==> src/rtl/tx_frame_pkg.sv <==
// Shared frame definitions for the serial transmitter and its paired receiver.
// Holds line levels, frame length and the FSM state encodings.
package tx_frame_pkg;

    localparam int DATA_WIDTH = 8;
    localparam int FRAME_BITS = DATA_WIDTH + 3;

    localparam logic IDLE_LEVEL  = 1'b0;
    localparam logic START_LEVEL = 1'b1;
    localparam logic STOP_LEVEL  = 1'b1;

    localparam logic [2:0] ST_IDLE   = 3'd0;
    localparam logic [2:0] ST_START  = 3'd1;
    localparam logic [2:0] ST_DATA   = 3'd2;
    localparam logic [2:0] ST_PARITY = 3'd3;
    localparam logic [2:0] ST_STOP   = 3'd4;

    typedef enum logic [2:0] {
        S_IDLE   = ST_IDLE,
        S_START  = ST_START,
        S_DATA   = ST_DATA,
        S_PARITY = ST_PARITY,
        S_STOP   = ST_STOP
    } tx_state_t;

endpackage

==> src/rtl/tx_hold_reg.sv <==
// One-entry valid/ready holding buffer; push and pop may coincide in one edge.
// Zero latency to o_full; i_push_rdy deasserts while the entry is occupied.
module tx_hold_reg #(
    parameter int W = 8
) (
    input  logic         clk,
    input  logic         rst,
    input  logic         i_push_vld,
    input  logic [W-1:0] i_push_dat,
    output logic         o_push_rdy,
    input  logic         i_pop,
    output logic         o_full,
    output logic [W-1:0] o_dat
);

    logic         r_full;
    logic [W-1:0] r_dat;
    logic         w_push;

    assign o_push_rdy = ~r_full;
    assign w_push     = i_push_vld & o_push_rdy;
    assign o_full     = r_full;
    assign o_dat      = r_dat;

    always_ff @(posedge clk) begin
        if (rst) begin
            r_full <= 1'b0;
            r_dat  <= '0;
        end else begin
            if (w_push) begin
                r_dat <= i_push_dat;
            end
            // A push in the same edge as a pop refills the entry.
            if (w_push) begin
                r_full <= 1'b1;
            end else if (i_pop) begin
                r_full <= 1'b0;
            end
        end
    end

endmodule

==> src/rtl/transmitter.sv <==
// Serialises bytes as start, LSB-first data, parity, stop; one bit per clock.
// First start bit one edge after the handshake; in_ready is low while the hold entry is full.
module transmitter #(
    parameter int DATA_WIDTH = tx_frame_pkg::DATA_WIDTH
) (
    input  logic                  clk,
    input  logic                  rst,
    input  logic                  in_valid,
    input  logic [DATA_WIDTH-1:0] in_byte,
    output logic                  in_ready,
    output logic                  out_bit,
    output logic                  busy,
    output logic                  done
);

    import tx_frame_pkg::*;

    localparam int CW = (DATA_WIDTH > 1) ? $clog2(DATA_WIDTH) : 1;
    localparam logic [CW-1:0] CNT_LAST = CW'(DATA_WIDTH - 1);

    logic                  w_hold_full;
    logic [DATA_WIDTH-1:0] w_hold_dat;
    logic                  w_load;

    tx_hold_reg #(.W(DATA_WIDTH)) u_hold (
        .clk        (clk),
        .rst        (rst),
        .i_push_vld (in_valid),
        .i_push_dat (in_byte),
        .o_push_rdy (in_ready),
        .i_pop      (w_load),
        .o_full     (w_hold_full),
        .o_dat      (w_hold_dat)
    );

    // r_state names the frame field currently driven on the line.
    tx_state_t             r_state;
    logic                  r_out_bit;
    logic                  r_busy;
    logic                  r_done;
    logic [DATA_WIDTH-1:0] r_shift;
    logic [CW-1:0]         r_cnt;
    logic                  r_par;

    tx_state_t             w_state_nxt;
    logic                  w_out_nxt;
    logic                  w_done_nxt;
    logic [DATA_WIDTH-1:0] w_shift_nxt;
    logic [CW-1:0]         w_cnt_nxt;
    logic                  w_par_nxt;

    always_comb begin
        w_state_nxt = r_state;
        w_load      = 1'b0;
        w_out_nxt   = IDLE_LEVEL;
        w_done_nxt  = 1'b0;
        w_shift_nxt = r_shift;
        w_cnt_nxt   = r_cnt;
        w_par_nxt   = r_par;

        case (r_state)
            S_IDLE: begin
                if (w_hold_full) begin
                    w_load      = 1'b1;
                    w_state_nxt = S_START;
                    w_out_nxt   = START_LEVEL;
                end
            end
            S_START: begin
                w_state_nxt = S_DATA;
                w_out_nxt   = r_shift[0];
                w_shift_nxt = r_shift >> 1;
                w_cnt_nxt   = '0;
            end
            S_DATA: begin
                if (r_cnt == CNT_LAST) begin
                    w_state_nxt = S_PARITY;
                    w_out_nxt   = r_par;
                end else begin
                    w_out_nxt   = r_shift[0];
                    w_shift_nxt = r_shift >> 1;
                    w_cnt_nxt   = r_cnt + 1'b1;
                end
            end
            S_PARITY: begin
                w_state_nxt = S_STOP;
                w_out_nxt   = STOP_LEVEL;
                w_done_nxt  = 1'b1;
            end
            S_STOP: begin
                if (w_hold_full) begin
                    w_load      = 1'b1;
                    w_state_nxt = S_START;
                    w_out_nxt   = START_LEVEL;
                end else begin
                    w_state_nxt = S_IDLE;
                    w_out_nxt   = IDLE_LEVEL;
                end
            end
            default: begin
                w_state_nxt = S_IDLE;
            end
        endcase

        // Parity is taken from the whole byte at load, not from the draining shifter.
        if (w_load) begin
            w_shift_nxt = w_hold_dat;
            w_par_nxt   = ^w_hold_dat;
        end
    end

    always_ff @(posedge clk) begin
        if (rst) begin
            r_state   <= S_IDLE;
            r_out_bit <= IDLE_LEVEL;
            r_busy    <= 1'b0;
            r_done    <= 1'b0;
            r_shift   <= '0;
            r_cnt     <= '0;
            r_par     <= 1'b0;
        end else begin
            r_state   <= w_state_nxt;
            r_out_bit <= w_out_nxt;
            r_busy    <= (w_state_nxt != S_IDLE);
            r_done    <= w_done_nxt;
            r_shift   <= w_shift_nxt;
            r_cnt     <= w_cnt_nxt;
            r_par     <= w_par_nxt;
        end
    end

    assign out_bit = r_out_bit;
    assign busy    = r_busy;
    assign done    = r_done;

endmodule

==> config.mk <==
export PLATFORM = ihp-sg13g2
export DESIGN_NAME = transmitter
export DESIGN_NICKNAME = d
export VERILOG_FILES = /design/src/rtl/tx_frame_pkg.sv /design/src/rtl/tx_hold_reg.sv /design/src/rtl/transmitter.sv
export SDC_FILE = /design/constraint.sdc
export NUM_CORES = 1
export LEC_CHECK = 0
export ABC_AREA = 1
export BUFFER_PORTS_ARGS = -buffer_cell sg13g2_buf_2
export CORE_MARGIN = 35
export CORE_UTILIZATION = 30
export CTS_CLUSTER_DIAMETER = 150
export DETAILED_ROUTE_END_ITERATION = 10
export PLACE_DENSITY = 0.48
export REMOVE_ABC_BUFFERS = 1
export SKIP_CTS_REPAIR_TIMING = 1
export SYNTH_ARGS = -nofsm -noshare
export SYNTH_HDL_FRONTEND = slang
export SYNTH_SLANG_ARGS = --single-unit
==> constraint.sdc <==
create_clock -name clk -period 1.1 [get_ports clk]
set_clock_uncertainty 0.15 [all_clocks]
set_input_delay 0.11 -clock clk [delete_from_list [all_inputs] [get_ports clk]]
set_output_delay 0.11 -clock clk [all_outputs]
set_load 0.005 [all_outputs]
==> ihp-sg13g2_excerpts/config.mk <==
# Excerpt of ihp-sg13g2/config.mk
# A value set with ?= is a default, which the design's own settings replace.
export DONT_USE_CELLS += \
sg13g2_lgcp_1 \
sg13g2_sighold \
sg13g2_slgcp_1 \
sg13g2_dfrbp_2
export IO_PLACER_V ?= Metal2
export IO_PLACER_H ?= Metal3
export MIN_ROUTING_LAYER    ?= Metal2
export MAX_ROUTING_LAYER    ?= Metal5
==> ihp-sg13g2_excerpts/tech.lef <==
# Excerpt of ihp-sg13g2/lef/sg13g2_tech.lef
LAYER Metal2
  TYPE ROUTING ;
  DIRECTION VERTICAL ;
  PITCH 0.48 ;
  WIDTH 0.20 ;
END Metal2
LAYER Metal3
  TYPE ROUTING ;
  DIRECTION HORIZONTAL ;
  PITCH 0.42 ;
  WIDTH 0.20 ;
END Metal3
LAYER Metal4
  TYPE ROUTING ;
  DIRECTION VERTICAL ;
  PITCH 0.48 ;
  WIDTH 0.20 ;
END Metal4
LAYER Metal5
  TYPE ROUTING ;
  DIRECTION HORIZONTAL ;
  PITCH 0.42 ;
  WIDTH 0.20 ;
END Metal5
# Excerpt of ihp-sg13g2/lef/sg13g2_stdcell.lef
SITE CoreSite
  CLASS CORE ;
  SIZE 0.48 BY 3.78 ;
END CoreSite
==> ihp-sg13g2_excerpts/setRC.tcl <==
# Excerpt of ihp-sg13g2/setRC.tcl
# Resistance in kohm and capacitance in pF, per um of wire. Final timing uses extracted values instead.
set_layer_rc -layer Metal2 -resistance 2.53519E-03 -capacitance 1.69121E-04
set_layer_rc -layer Metal3 -resistance 1.54329E-03 -capacitance 1.82832E-04
set_layer_rc -layer Metal4 -resistance 6.31424E-04 -capacitance 1.66454E-04
set_layer_rc -layer Metal5 -resistance 6.84051E-04 -capacitance 8.57431E-05
set_wire_rc -signal -resistance 2.07259E-03 -capacitance 1.73072E-04
set_wire_rc -clock -resistance 2.48603E-03 -capacitance 1.44812E-04
==> ihp-sg13g2_excerpts/cells.lib <==
/* Excerpt of the cell library that the flow read, with its values unchanged. Cells: for some kinds
   of gate, the type with the most total area after synthesis of the first run. It also covers part
   of the worst setup path after layout of the first run. Some of that path's arcs have their delay
   table, in full. Everything else is left out. */
/* ihp-sg13g2/lib/sg13g2_stdcell_typ_1p20V_25C.lib */
library (sg13g2_stdcell_typ_1p20V_25C) {
  delay_model : table_lookup;
  capacitive_load_unit (1,pf);
  leakage_power_unit : "1pW";
  time_unit : "1ns";
  voltage_unit : "1V";
  nom_temperature : 25;
  nom_voltage : 1.2;
  operating_conditions (sg13g2_stdcell_typ_1p20V_25C) {
    process : 1;
    temperature : 25;
    voltage : 1.2;
  }
  lu_table_template (TIMING_DELAY_7x7ds1) {
    variable_1 : input_net_transition;
    variable_2 : total_output_net_capacitance;
  }
  cell (sg13g2_a21oi_1) {
    area : 9.072;
    cell_leakage_power : 114.477;
    pin (Y) {
      direction : "output";
      function : "!((A1*A2)+B1)";
      max_capacitance : 0.3;
    }
    pin (A1) {
      direction : "input";
      capacitance : 0.00301392;
      rise_capacitance : 0.00298592;
      fall_capacitance : 0.00304192;
    }
    pin (A2) {
      direction : "input";
      capacitance : 0.00304949;
      rise_capacitance : 0.00309582;
      fall_capacitance : 0.00300316;
    }
    pin (B1) {
      direction : "input";
      capacitance : 0.00287829;
      rise_capacitance : 0.0029488;
      fall_capacitance : 0.00280779;
    }
  }
  cell (sg13g2_dfrbpq_1) {
    area : 48.9888;
    cell_leakage_power : 510.516;
    pin (Q) {
      direction : "output";
      function : "IQ";
      max_capacitance : 0.3;
    }
    pin (CLK) {
      direction : "input";
      capacitance : 0.00276968;
      rise_capacitance : 0.00296935;
      fall_capacitance : 0.00253673;
    }
    pin (D) {
      direction : "input";
      capacitance : 0.00141962;
      rise_capacitance : 0.00140953;
      fall_capacitance : 0.00142972;
    }
    pin (RESET_B) {
      direction : "input";
      capacitance : 0.00508666;
      rise_capacitance : 0.00509659;
      fall_capacitance : 0.00507838;
    }
    ff (IQ,IQN) {
      clear : "RESET_B'";
      clocked_on : "CLK";
      next_state : "D";
    }
  }
  cell (sg13g2_inv_4) {
    area : 10.8864;
    pin (Y) {
      direction : "output";
      function : "!(A)";
      max_capacitance : 1.2;
      timing () {
        related_pin : "A";
        timing_sense : negative_unate;
        timing_type : combinational;
        cell_fall (TIMING_DELAY_7x7ds1) {
          index_1 ("0.0186, 0.0966, 0.174, 0.3294, 0.6408, 1.263, 2.5074");
          index_2 ("0.001, 0.0936, 0.156, 0.2592, 0.432, 0.72, 1.2");
          values ( \
            "0.0162646, 0.0721143, 0.106943, 0.164463, 0.260761, 0.421334, 0.688736", \
            "0.0319803, 0.117677, 0.155566, 0.214491, 0.310953, 0.471342, 0.73874", \
            "0.0399339, 0.151627, 0.196367, 0.260684, 0.359729, 0.520436, 0.787565", \
            "0.0498548, 0.202455, 0.260076, 0.338028, 0.4494, 0.616963, 0.884761", \
            "0.0632911, 0.277363, 0.355427, 0.458509, 0.59727, 0.791468, 1.07765", \
            "0.0809626, 0.381209, 0.492814, 0.63427, 0.822692, 1.06998, 1.41155", \
            "0.10351, 0.516585, 0.67809, 0.883321, 1.14304, 1.48649, 1.93155" \
          );
        }
      }
    }
    pin (A) {
      direction : "input";
      capacitance : 0.0112211;
      rise_capacitance : 0.0114223;
      fall_capacitance : 0.0110198;
    }
  }
  cell (sg13g2_nand2_2) {
    area : 10.8864;
    pin (Y) {
      direction : "output";
      function : "!(A*B)";
      max_capacitance : 0.6;
      timing () {
        related_pin : "A";
        timing_sense : negative_unate;
        timing_type : combinational;
        cell_rise (TIMING_DELAY_7x7ds1) {
          index_1 ("0.0186, 0.0966, 0.174, 0.3294, 0.6408, 1.263, 2.5074");
          index_2 ("0.001, 0.0468, 0.078, 0.1296, 0.216, 0.36, 0.6");
          values ( \
            "0.0204448, 0.0866931, 0.130066, 0.201709, 0.321519, 0.521535, 0.854174", \
            "0.0389719, 0.129352, 0.17423, 0.246253, 0.366263, 0.566894, 0.898911", \
            "0.0479238, 0.162963, 0.213153, 0.287989, 0.408361, 0.608127, 0.94122", \
            "0.0586559, 0.215349, 0.278572, 0.365618, 0.493871, 0.696396, 1.0294", \
            "0.0700427, 0.290943, 0.376267, 0.490198, 0.644725, 0.866484, 1.20814", \
            "0.0791267, 0.387389, 0.510154, 0.665455, 0.870482, 1.14542, 1.53377", \
            "0.0791996, 0.503868, 0.678895, 0.90381, 1.19155, 1.56492, 2.05927" \
          );
        }
      }
    }
    pin (A) {
      direction : "input";
      capacitance : 0.00559162;
      rise_capacitance : 0.00568422;
      fall_capacitance : 0.00549903;
    }
    pin (B) {
      direction : "input";
      capacitance : 0.00571313;
      rise_capacitance : 0.00595231;
      fall_capacitance : 0.00547395;
    }
  }
  cell (sg13g2_nand3_1) {
    area : 9.072;
    cell_leakage_power : 87.1848;
    pin (Y) {
      direction : "output";
      function : "!(A*B*C)";
      max_capacitance : 0.3;
    }
    pin (A) {
      direction : "input";
      capacitance : 0.00287977;
      rise_capacitance : 0.00291574;
      fall_capacitance : 0.0028438;
    }
    pin (B) {
      direction : "input";
      capacitance : 0.00300949;
      rise_capacitance : 0.00311491;
      fall_capacitance : 0.00290407;
    }
    pin (C) {
      direction : "input";
      capacitance : 0.00297917;
      rise_capacitance : 0.00310025;
      fall_capacitance : 0.00285809;
    }
  }
  cell (sg13g2_nor3_2) {
    area : 16.3296;
    pin (Y) {
      direction : "output";
      function : "!(A+B+C)";
      max_capacitance : 0.6;
      timing () {
        related_pin : "A";
        timing_sense : negative_unate;
        timing_type : combinational;
        cell_rise (TIMING_DELAY_7x7ds1) {
          index_1 ("0.0186, 0.0966, 0.174, 0.3294, 0.6408, 1.263, 2.5074");
          index_2 ("0.001, 0.0468, 0.078, 0.1296, 0.216, 0.36, 0.6");
          values ( \
            "0.0698204, 0.274513, 0.411829, 0.638429, 1.01783, 1.65016, 2.70379", \
            "0.0948904, 0.301871, 0.439684, 0.66699, 1.04692, 1.67923, 2.73304", \
            "0.109775, 0.323608, 0.461461, 0.688967, 1.06903, 1.70201, 2.75691", \
            "0.128533, 0.362803, 0.502901, 0.731004, 1.11134, 1.74478, 2.79978", \
            "0.149125, 0.428172, 0.57874, 0.814054, 1.19694, 1.83053, 2.88534", \
            "0.168562, 0.527175, 0.698296, 0.957682, 1.35908, 2.00138, 3.05584", \
            "0.199321, 0.666973, 0.881741, 1.18385, 1.63132, 2.31513, 3.39595" \
          );
        }
      }
    }
    pin (A) {
      direction : "input";
      capacitance : 0.00575969;
      rise_capacitance : 0.00569391;
      fall_capacitance : 0.00582547;
    }
    pin (B) {
      direction : "input";
      capacitance : 0.0057518;
      rise_capacitance : 0.00575015;
      fall_capacitance : 0.00575344;
    }
    pin (C) {
      direction : "input";
      capacitance : 0.00557185;
      rise_capacitance : 0.00574315;
      fall_capacitance : 0.00540054;
    }
  }
}
# Use of the excerpt's cells after synthesis of the first run
# synth_cells_by_type
lib_cell,n,area_um2
dfrbpq_1,26,1273.7
a21oi_1,29,263.1
nand3_1,11,99.8
nand2_2,5,54.4
nor3_2,2,32.7
inv_4,1,10.9
other types (17),79,709.4
total,153,2444.0

# Slew, load and delay along the final worst setup path of the first run
# Loads are pin plus wire capacitance. Wire resistance can move a delay away from a plain table lookup.
# layout_path_start
path_kind,register to register
launch_clk_at_ns,0.1915
# layout_path_arcs
lib_cell,pins,edges,wire_delay_in_ns,in_slew_ns,output_load_pF,arc_delay_ns,t_out_ns
dfrbpq_2,CLK -> Q,rise -> rise,0.0000,0.0448,0.0214,0.2120,0.4035
inv_4,A -> Y,rise -> fall,0.0001,0.0554,0.0125,0.0323,0.4359
nor3_2,A -> Y,fall -> rise,0.0001,0.0213,0.0108,0.1147,0.5508
buf_2,A -> X,rise -> rise,0.0001,0.1032,0.0101,0.1097,0.6606
nand2_2,A -> Y,rise -> fall,0.0001,0.0348,0.0095,0.0516,0.7122
nand2_2,A -> Y,fall -> rise,0.0001,0.0443,0.0221,0.0607,0.7729
nand2_2,B -> Y,rise -> fall,0.0002,0.0604,0.0351,0.1254,0.8986
nand2b_1,B -> Y,fall -> rise,0.0006,0.1153,0.0070,0.0788,0.9779
a21oi_2,A2 -> Y,rise -> fall,0.0001,0.0586,0.0045,0.0628,1.0408
# layout_capture
t_arrival_ns,1.0408
required_time_ns,1.0253
setup_slack_ns,-0.0156

==> results.cfg, run 1 <==
[outcome]
outcome = complete, but fails checks
violations = negative setup slack

[timing]
fin_setup_tns_ps = -23.9
hold_viol = 0
drv_fanout = 0
rsz0062_at_grt = true
setup_slack_ps = -15.6
setup_violations = 4
fin_crit_ps = 1120
finalCritPeriodShare = 1.01
relSlewSlack = 0.928
worst_pin_slew_ps = 180
drv_slew = 0
fmax_mhz = 896

[finish]
antenna_cells = 0
instances_no_fill = 226
seq_area_mm2 = 0.00128
fillers = 514
layout.nets = 237
fin_util = 0.406
multi_input_area_mm2 = 0.00101
area_growth_pct = 29.7
drive_above_1_share = 0.204

[clock_tree]
numCtsBuffers = 5
cts_max_path_buffers = 2
clock_sinks = 26
root_buffer = buf_4
clock_latency_ps = 200
path_clk_slew_ps = 50
htreeDepth = 2
cts_tree = done

[synthesis]
yosys.area.top_type = dfrbpq_1
synth_area_mm2 = 0.00244
synth_top_area_frac = 0.521
syn_inst = 153
yosysWarnings = 1
synthMostInstantiatedCell = a21oi_1
avgSynthCellArea_um2 = 16.0
synth.area.top_cells = dfrbpq_1 52%, a21oi_1 11%, nand3_1 4.1%, o21ai_1 4.1%, xnor2_1 3.6%
ys_seq_elements = 26
synth_cell_type_count = 23
synth_common_cells = 29 x a21oi_1, 26 x dfrbpq_1, 14 x inv_1, 11 x nand3_1, 11 x o21ai_1
synthFlopType = dfrbpq_1
synth_xor_area_frac = 0.0535
synth_mux_area_frac = 0
synth_comb_area_leader = simple AND/OR/NAND/NOR gates
synth_seq_area_share = 0.521
yosys.area_share.simple = 0.201
synth_compound_area_frac = 0.154

[setup_path]
crit_family = simple AND/OR/NAND/NOR gates
ff2ff_setup_slack_ps = -20
worst-path-max-fanout = 7
start_kind = register
crit_type = register to register
cp_data_arrival_time_ps = 1040
worstSetupStartpoint = r_state[1]
crit_path_end_kind = register
rr_endpoint = r_shift[3]
critPathSlowestCell = dfrbpq_2
cp_slowest_stage_delay_ps = 210
endpoint = r_shift[3]
rr_startpoint = r_state[1]
path_buf_inv = 2
ff2ff_path_depth = 8
cp_num_cells = 8
crit_top_cell = nand2_2
timing.critical_path.required_ps = 1030
cp_cell_sequence = inv_4, nor3_2, buf_2, nand2_2, nand2_2, nand2_2, nand2b_1, a21oi_2

[power]
pwr-share-seq = 0.675
clockPowerShare = 0.186
peakVddDrop_uv = 4070
intPower_mw = 1.66
p_sw_mw = 0.366
switching_share = 0.180
total_power_mw = 2.03
power.density_mw_per_mm2 = 640
combinationalPowerShare = 0.139
p_leak_nw = 299

[min_path]
hold_class = primary input to register

[global_routing]
antenna_found_initial = 0
grt_pass1_vias = 1104
grt_pass1_wl_um = 6600
grt_max_degree = 9
grt_usage = 0.0226
gr-total-overflow = 0

[route]
dr_total_vias = 1082
viasPerCell = 4.79
wirelength_um = 4140
antenna_left = 0
drc = 0
first_iter_violations = 45
dr.pass1.iters = 4
routedWlPerCell_um = 18.3

[die]
io_pins = 15
n_tap_cell = 0
start_util = 0.313
dieHeight_um = 160
core-area_mm2 = 0.00780
num_rows = 23
die_x_um = 160
die-area_mm2 = 0.0257

[run]
max-cap-violations = 0

[place]
hpwl_um = 3320
place_congestion = 0.486
dp.cells = 205
place.port_buffers = 14
registers in the layout, summed over array words and instances (netlist names):
register,flops
busy,1
out_bit,1
r_state,2
r_par,1
u_hold.o_dat,8
u_hold.o_full,1
r_cnt,3
done,1
r_shift,8
worst min path at each step:
stage / end / depth (start not counted) / from / slack [ps]
2_1_floorplan: r_shift[0] / 1 / rst / 10
3_3_place_gp: u_hold.o_dat[3] / 3 / in_byte[3] / 130
3_5_place_dp: u_hold.o_dat[7] / 3 / in_byte[7] / 130
4_1_cts: u_hold.o_dat[7] / 3 / in_byte[7] / -90
5_1_grt: r_cnt[2] / 3 / rst / 70
6_report: u_hold.o_full / 4 / rst / 40
placed cells by master (no fill, tap or decap), drive strengths merged, types with 2 or more instances in the layout:
master and count:
nand3 11, nand2b 7, xor2 3, buf 42
dlygate4sd3 10, nor2 8, xnor2 6, a21oi 29
nand2 15, nor2b 11, tiehi 26, inv 18
o21ai 11, dfrbpq 26, nor3 2
per-layer routing:
metal   part of all wire  routed length [um]  track usage
Metal2              0.57                2360       0.0533
Metal5                 0                   0            0
Metal4             0.010                  43            0
Metal3              0.42                1740       0.0387
metrics by stage:
stage          setup slack, ps  hold WS, ps  area [um^2]
2_1_floorplan             24.2         12.7         2560
3_3_place_gp            -0.998          125         2870
3_5_place_dp             -7.05          128         2870
4_1_cts                  -19.5        -88.4         2960
5_1_grt                  -76.5         66.4         3170
6_report                 -15.6         40.9         3170
area by class of cell:
type | count | area share
Clock inverter | 2 | 0.00343
Multi-Input combinational cell | 104 | 0.318
Timing Repair Buffer | 47 | 0.162
Clock buffer | 5 | 0.0229
Sequential cell | 26 | 0.404
Inverter | 16 | 0.0303
Tie cell | 26 | 0.0595
power groups by stage:
stage / clock network, mW / registers [mW] / logic (mW)
finish: 0.377 / 1.37 / 0.282
global route: 0.434 / 1.37 / 0.315
CTS: 0.399 / 1.37 / 0.257
detailed placement: 0 / 1.39 / 0.256
global placement: 0 / 1.39 / 0.253
floorplan: 0 / 1.38 / 0.159
cell families (layout without fill, tap and decap cells):
family | Yosys count | in the layout
AO/OA/AOI/OAI | 41 | 41
XOR/XNOR | 9 | 9
buffers and inverters | 22 | 70
flip-flops | 26 | 26
other | 1 | 26
AND/OR/NAND/NOR | 54 | 54
worst register-to-register path, delay by kind of cell, from the launching register on:
kind                   cells  stage delay (ps)
AO/OA/AOI/OAI              1               60
flip-flops                 1              210
buffers and inverters      2              140
AND/OR/NAND/NOR            5              430
No activity file was read; power rests on OpenSTA's default activity.
==> inputs of run 2 (changes only) <==
Settings changed: CTS_CLUSTER_DIAMETER 150 to 200, SYNTH_HIERARCHICAL set to 1.
==> results.cfg, run 2 <==
[route]
routedWlPerCell_um = 18.1
first_iter_violations = 35
antenna_left = 0
dr_total_vias = 1151
wirelength_um = 4330
dr.pass1.iters = 4
viasPerCell = 4.82
drc = 0

[global_routing]
grt_usage = 0.0231
grt_max_degree = 9
antenna_found_initial = 0
grt_pass1_wl_um = 6920
busiest_layer = Metal2
metal3_usage = 0.0381
gr-total-overflow = 0
grt_pass1_vias = 1167
grtUsagemetal4 = 0
metal2_usage = 0.0562

[power]
power.density_mw_per_mm2 = 630
p_leak_nw = 308
peakVddDrop_uv = 5670
p_sw_mw = 0.376
intPower_mw = 1.67
pwr-share-seq = 0.668
total_power_mw = 2.05
clockPowerShare = 0.184
switching_share = 0.183
combinationalPowerShare = 0.148

[setup_path]
crit_path_end_kind = register
worst-path-max-fanout = 4
crit_type = register to register
timing.critical_path.required_ps = 1020
start_kind = register
cp_data_arrival_time_ps = 1000

[finish]
layout.nets = 250
instances_no_fill = 239
antenna_cells = 0
area_growth_pct = 25.9
fin_util = 0.404
fillers = 541
final_cell_mix = 26 x nand2_1, 26 x tiehi, 23 x dfrbpq_1
drive_above_1_share = 0.188

[die]
core-area_mm2 = 0.00805
start_util = 0.321
dieHeight_um = 163
n_tap_cell = 0
io_pins = 15
die_x_um = 163
num_rows = 23
die-area_mm2 = 0.0265

[synthesis]
synth_top_area_frac = 0.493
avgSynthCellArea_um2 = 15.1
synth_common_cells = 26 x dfrbpq_1, 26 x nand2_1, 21 x a21oi_1, 17 x nor2b_1, 16 x nand2b_1
synth.area.top_cells = dfrbpq_1 49%, a21oi_1 7.4%, nand2_1 7.3%, nor2b_1 6.0%, nand2b_1 5.6%
synthFlopType = dfrbpq_1
synth_cell_type_count = 23
syn_inst = 171
synth_seq_area_share = 0.493
yosys.area.top_type = dfrbpq_1
ys_seq_elements = 26
yosysWarnings = 4
synth_area_mm2 = 0.00259

[timing]
fin_setup_tns_ps = 0
hold_slack_ps = -5.97
rsz0062_at_grt = true
relSlewSlack = 0.928
setup_violations = 0
worst_pin_slew_ps = 181
drv_slew = 0
fin_crit_ps = 1090
drv_fanout = 0
hold_viol = 1
finalCritPeriodShare = 0.987
fmax_mhz = 921

[clock_tree]
cts_max_path_buffers = 2
numCtsBuffers = 5
cts_tree = done
root_buffer = buf_4
clock_sinks = 26
path_clk_slew_ps = 50
clock_latency_ps = 200
htreeDepth = 2

[place]
dp.cells = 222
place.port_buffers = 14
hpwl_um = 3450
place_congestion = 0.483

[min_path]
hold_class = primary input to register

[outcome]
outcome = complete, but fails checks
violations = negative hold slack

[run]
max-cap-violations = 0
-- run 2: cell count changes after synthesis, moves of 2 or more --
cell | before | now
nor2b_1 | 9 | 17
nand2_1 | 10 | 26
nand2b_1 | 7 | 16
inv_4 | 1 | 3
o21ai_1 | 11 | 2
a21oi_1 | 29 | 21
inv_1 | 14 | 12
inv_2 | 1 | 3
-- run 2: layout make-up --
class                      count  area, um^2  area share
clock buffer                   5        72.6      0.0223
clock inverter                 2        10.9     0.00334
inverter                      18         120      0.0368
multi-input combinational    121        1140       0.349
sequential                    26        1280       0.393
tie                           26         189      0.0580
timing repair buffer          41         448       0.138
-- run 2: routing by layer --
layer | share of wire | wire length (um) | vias up
Metal1 | - | - | 670
Metal2 | 0.57 | 2470 | 472
Metal3 | 0.42 | 1830 | 9
Metal4 | 0.0060 | 26 | 0
Metal5 | 0 | 0 | -
-- run 2: cells by family after synthesis --
family | synth area share
DFF | 0.493
and+or+nand+nor | 0.295
AOI/OAI and AO/OA | 0.0912
xor gates and xnor gates | 0.0505
other | 0.00561
buffers and inverters | 0.0646
-- run 2: worst paths after layout --
kind | slack (ps) | cells past startpoint | start | endpoint
setup reg to reg | 10 | 8 | r_state[0] | r_cnt[1]
setup / recovery | 10 | 8 | r_state[0] | r_cnt[1]
hold / removal | -6 | 3 | in_byte[1] | u_hold/o_dat[1]
hold reg to reg | 160 | 2 | r_shift[6] | r_shift[6]
-- run 2: power by group through the flow --
| stage | combinational [mW] | clock, mW | sequential (mW) |
|---|---|---|---|
| 6_report | 0.303 | 0.377 | 1.37 |
| 5_1_grt | 0.338 | 0.435 | 1.37 |
| 4_1_cts | 0.282 | 0.402 | 1.37 |
| 3_5_place_dp | 0.281 | 0 | 1.39 |
| 3_3_place_gp | 0.279 | 0 | 1.39 |
| 2_1_floorplan | 0.184 | 0 | 1.38 |
-- run 2: critical path: stages, from the launching register on --
cell      delay [ps]
dfrbpq_2         220
nor3_2           150
inv_2             60
nand2_2           40
nand2_2           80
buf_1            100
nor2b_2           60
nor2_1            50
nor3_2            60
-- run 2: stage by stage --
stage	setup WS, ps	cell area (um^2)
after floorplan	23.8	2710
after global placement	45.1	3010
after detailed placement	1.33	3010
after CTS	-16.3	3090
after global routing	-62.8	3260
final	14.8	3260
==> inputs of run 3 (changes only) <==
Settings changed: SETUP_SLACK_MARGIN set to 0.5.
==> results.cfg, run 3 (synthesis results as in run 2) <==
[timing]
setup_violations = 0
fin_crit_ps = 1080
rsz0062_at_grt = true
hold_viol = 12
worst_pin_slew_ps = 190
setup_slack_ps = 16.2
hold_slack_ps = -71.6
finalCritPeriodShare = 0.985
drv_fanout = 0
fmax_mhz = 923
drv_slew = 0
fin_setup_tns_ps = 0
relSlewSlack = 0.924

[setup_path]
crit_type = register to register
cp_data_arrival_time_ps = 1000
start_kind = register
worst-path-max-fanout = 4
crit_path_end_kind = register
timing.critical_path.required_ps = 1020
ff2ff_setup_slack_ps = 20

[route]
wl_metal3_um = 1820
antenna_left = 0
dr.pass1.iters = 4
drc = 0
wl_metal4_um = 44
wirelength_um = 4390
dr_total_vias = 1152
metal2_length_um = 2520
viasPerCell = 4.90
first_iter_violations = 47
routedWlPerCell_um = 18.7

[global_routing]
gr-total-overflow = 0
grt_usage = 0.0231
grt_pass1_vias = 1167
antenna_found_initial = 0
grt_pass1_wl_um = 6920
grt_max_degree = 9

[die]
n_tap_cell = 0
dieHeight_um = 163
num_rows = 23
die_x_um = 163
start_util = 0.321
die-area_mm2 = 0.0265
core-area_mm2 = 0.00805
io_pins = 15

[finish]
layout.nets = 246
antenna_cells = 0
fin_util = 0.401
final_cell_mix = 26 x tiehi, 24 x nand2_1, 23 x dfrbpq_1
area_growth_pct = 25.1
instances_no_fill = 235
final_common_cell = tiehi
drive_above_1_share = 0.238

[clock_tree]
path_clk_slew_ps = 50
htreeDepth = 2
cts_max_path_buffers = 2
numCtsBuffers = 5
root_buffer = buf_4
cts_tree = done
clock_sinks = 26
clock_latency_ps = 200

[run]
max-cap-violations = 0

[place]
place.port_buffers = 14
dp.cells = 222
place_congestion = 0.483
hpwl_um = 3450
dpl_worst_slack_ps = 1.33

[min_path]
hold_class = primary input to register

[power]
power.density_mw_per_mm2 = 637
p_leak_nw = 310
peakVddDrop_uv = 3460

[outcome]
violations = negative hold slack
outcome = complete, but fails checks
-- run 3: metal layers --
layer   share of wire  GRT usage
Metal3           0.42     0.0381
Metal2           0.57     0.0562
Metal5              0          0
Metal4          0.010          0
-- run 3: cell type report --
class / instances / area (um^2)
timing repair buffer: 37 / 396
multi-input combinational: 121 / 1160
inverter: 18 / 129
fill: 539 / 4820
clock buffer: 5 / 72.6
sequential: 26 / 1280
clock inverter: 2 / 10.9
tie: 26 / 189
-- run 3: where the power goes --
| group | internal, mW | total, mW | switching (mW) |
|---|---|---|---|
| sequential | 1.34 | 1.37 | 0.0269 |
| combinational | 0.162 | 0.312 | 0.150 |
| clock | 0.174 | 0.377 | 0.203 |
-- run 3: path summary, 6_finish.rpt --
check,start,cells after the start,endpoint
min reg2reg,r_shift[6],2,r_shift[6]
max,r_state[0],8,r_cnt[1]
max reg2reg,r_state[0],8,r_cnt[1]
min,rst,2,r_state[0]
-- run 3: critical path, stage by stage, from the launching register on --
cell and delay, ps:
dfrbpq_2 210, nor3_2 150, inv_2 60, nand2_2 40, nand2_2 80, buf_1 100, nor2b_2 60, nor2_1 50
nor3_2 60
-- run 3: stage by stage --
stage	hold slack, ps	power, mW	area (um^2)
after global placement	126	1.66	3010
after detailed placement	127	1.67	3010
after global routing	-93.1	2.15	3230
after floorplan	12.7	1.56	2710
final	-71.6	2.06	3230
after CTS	-86.8	2.05	3090
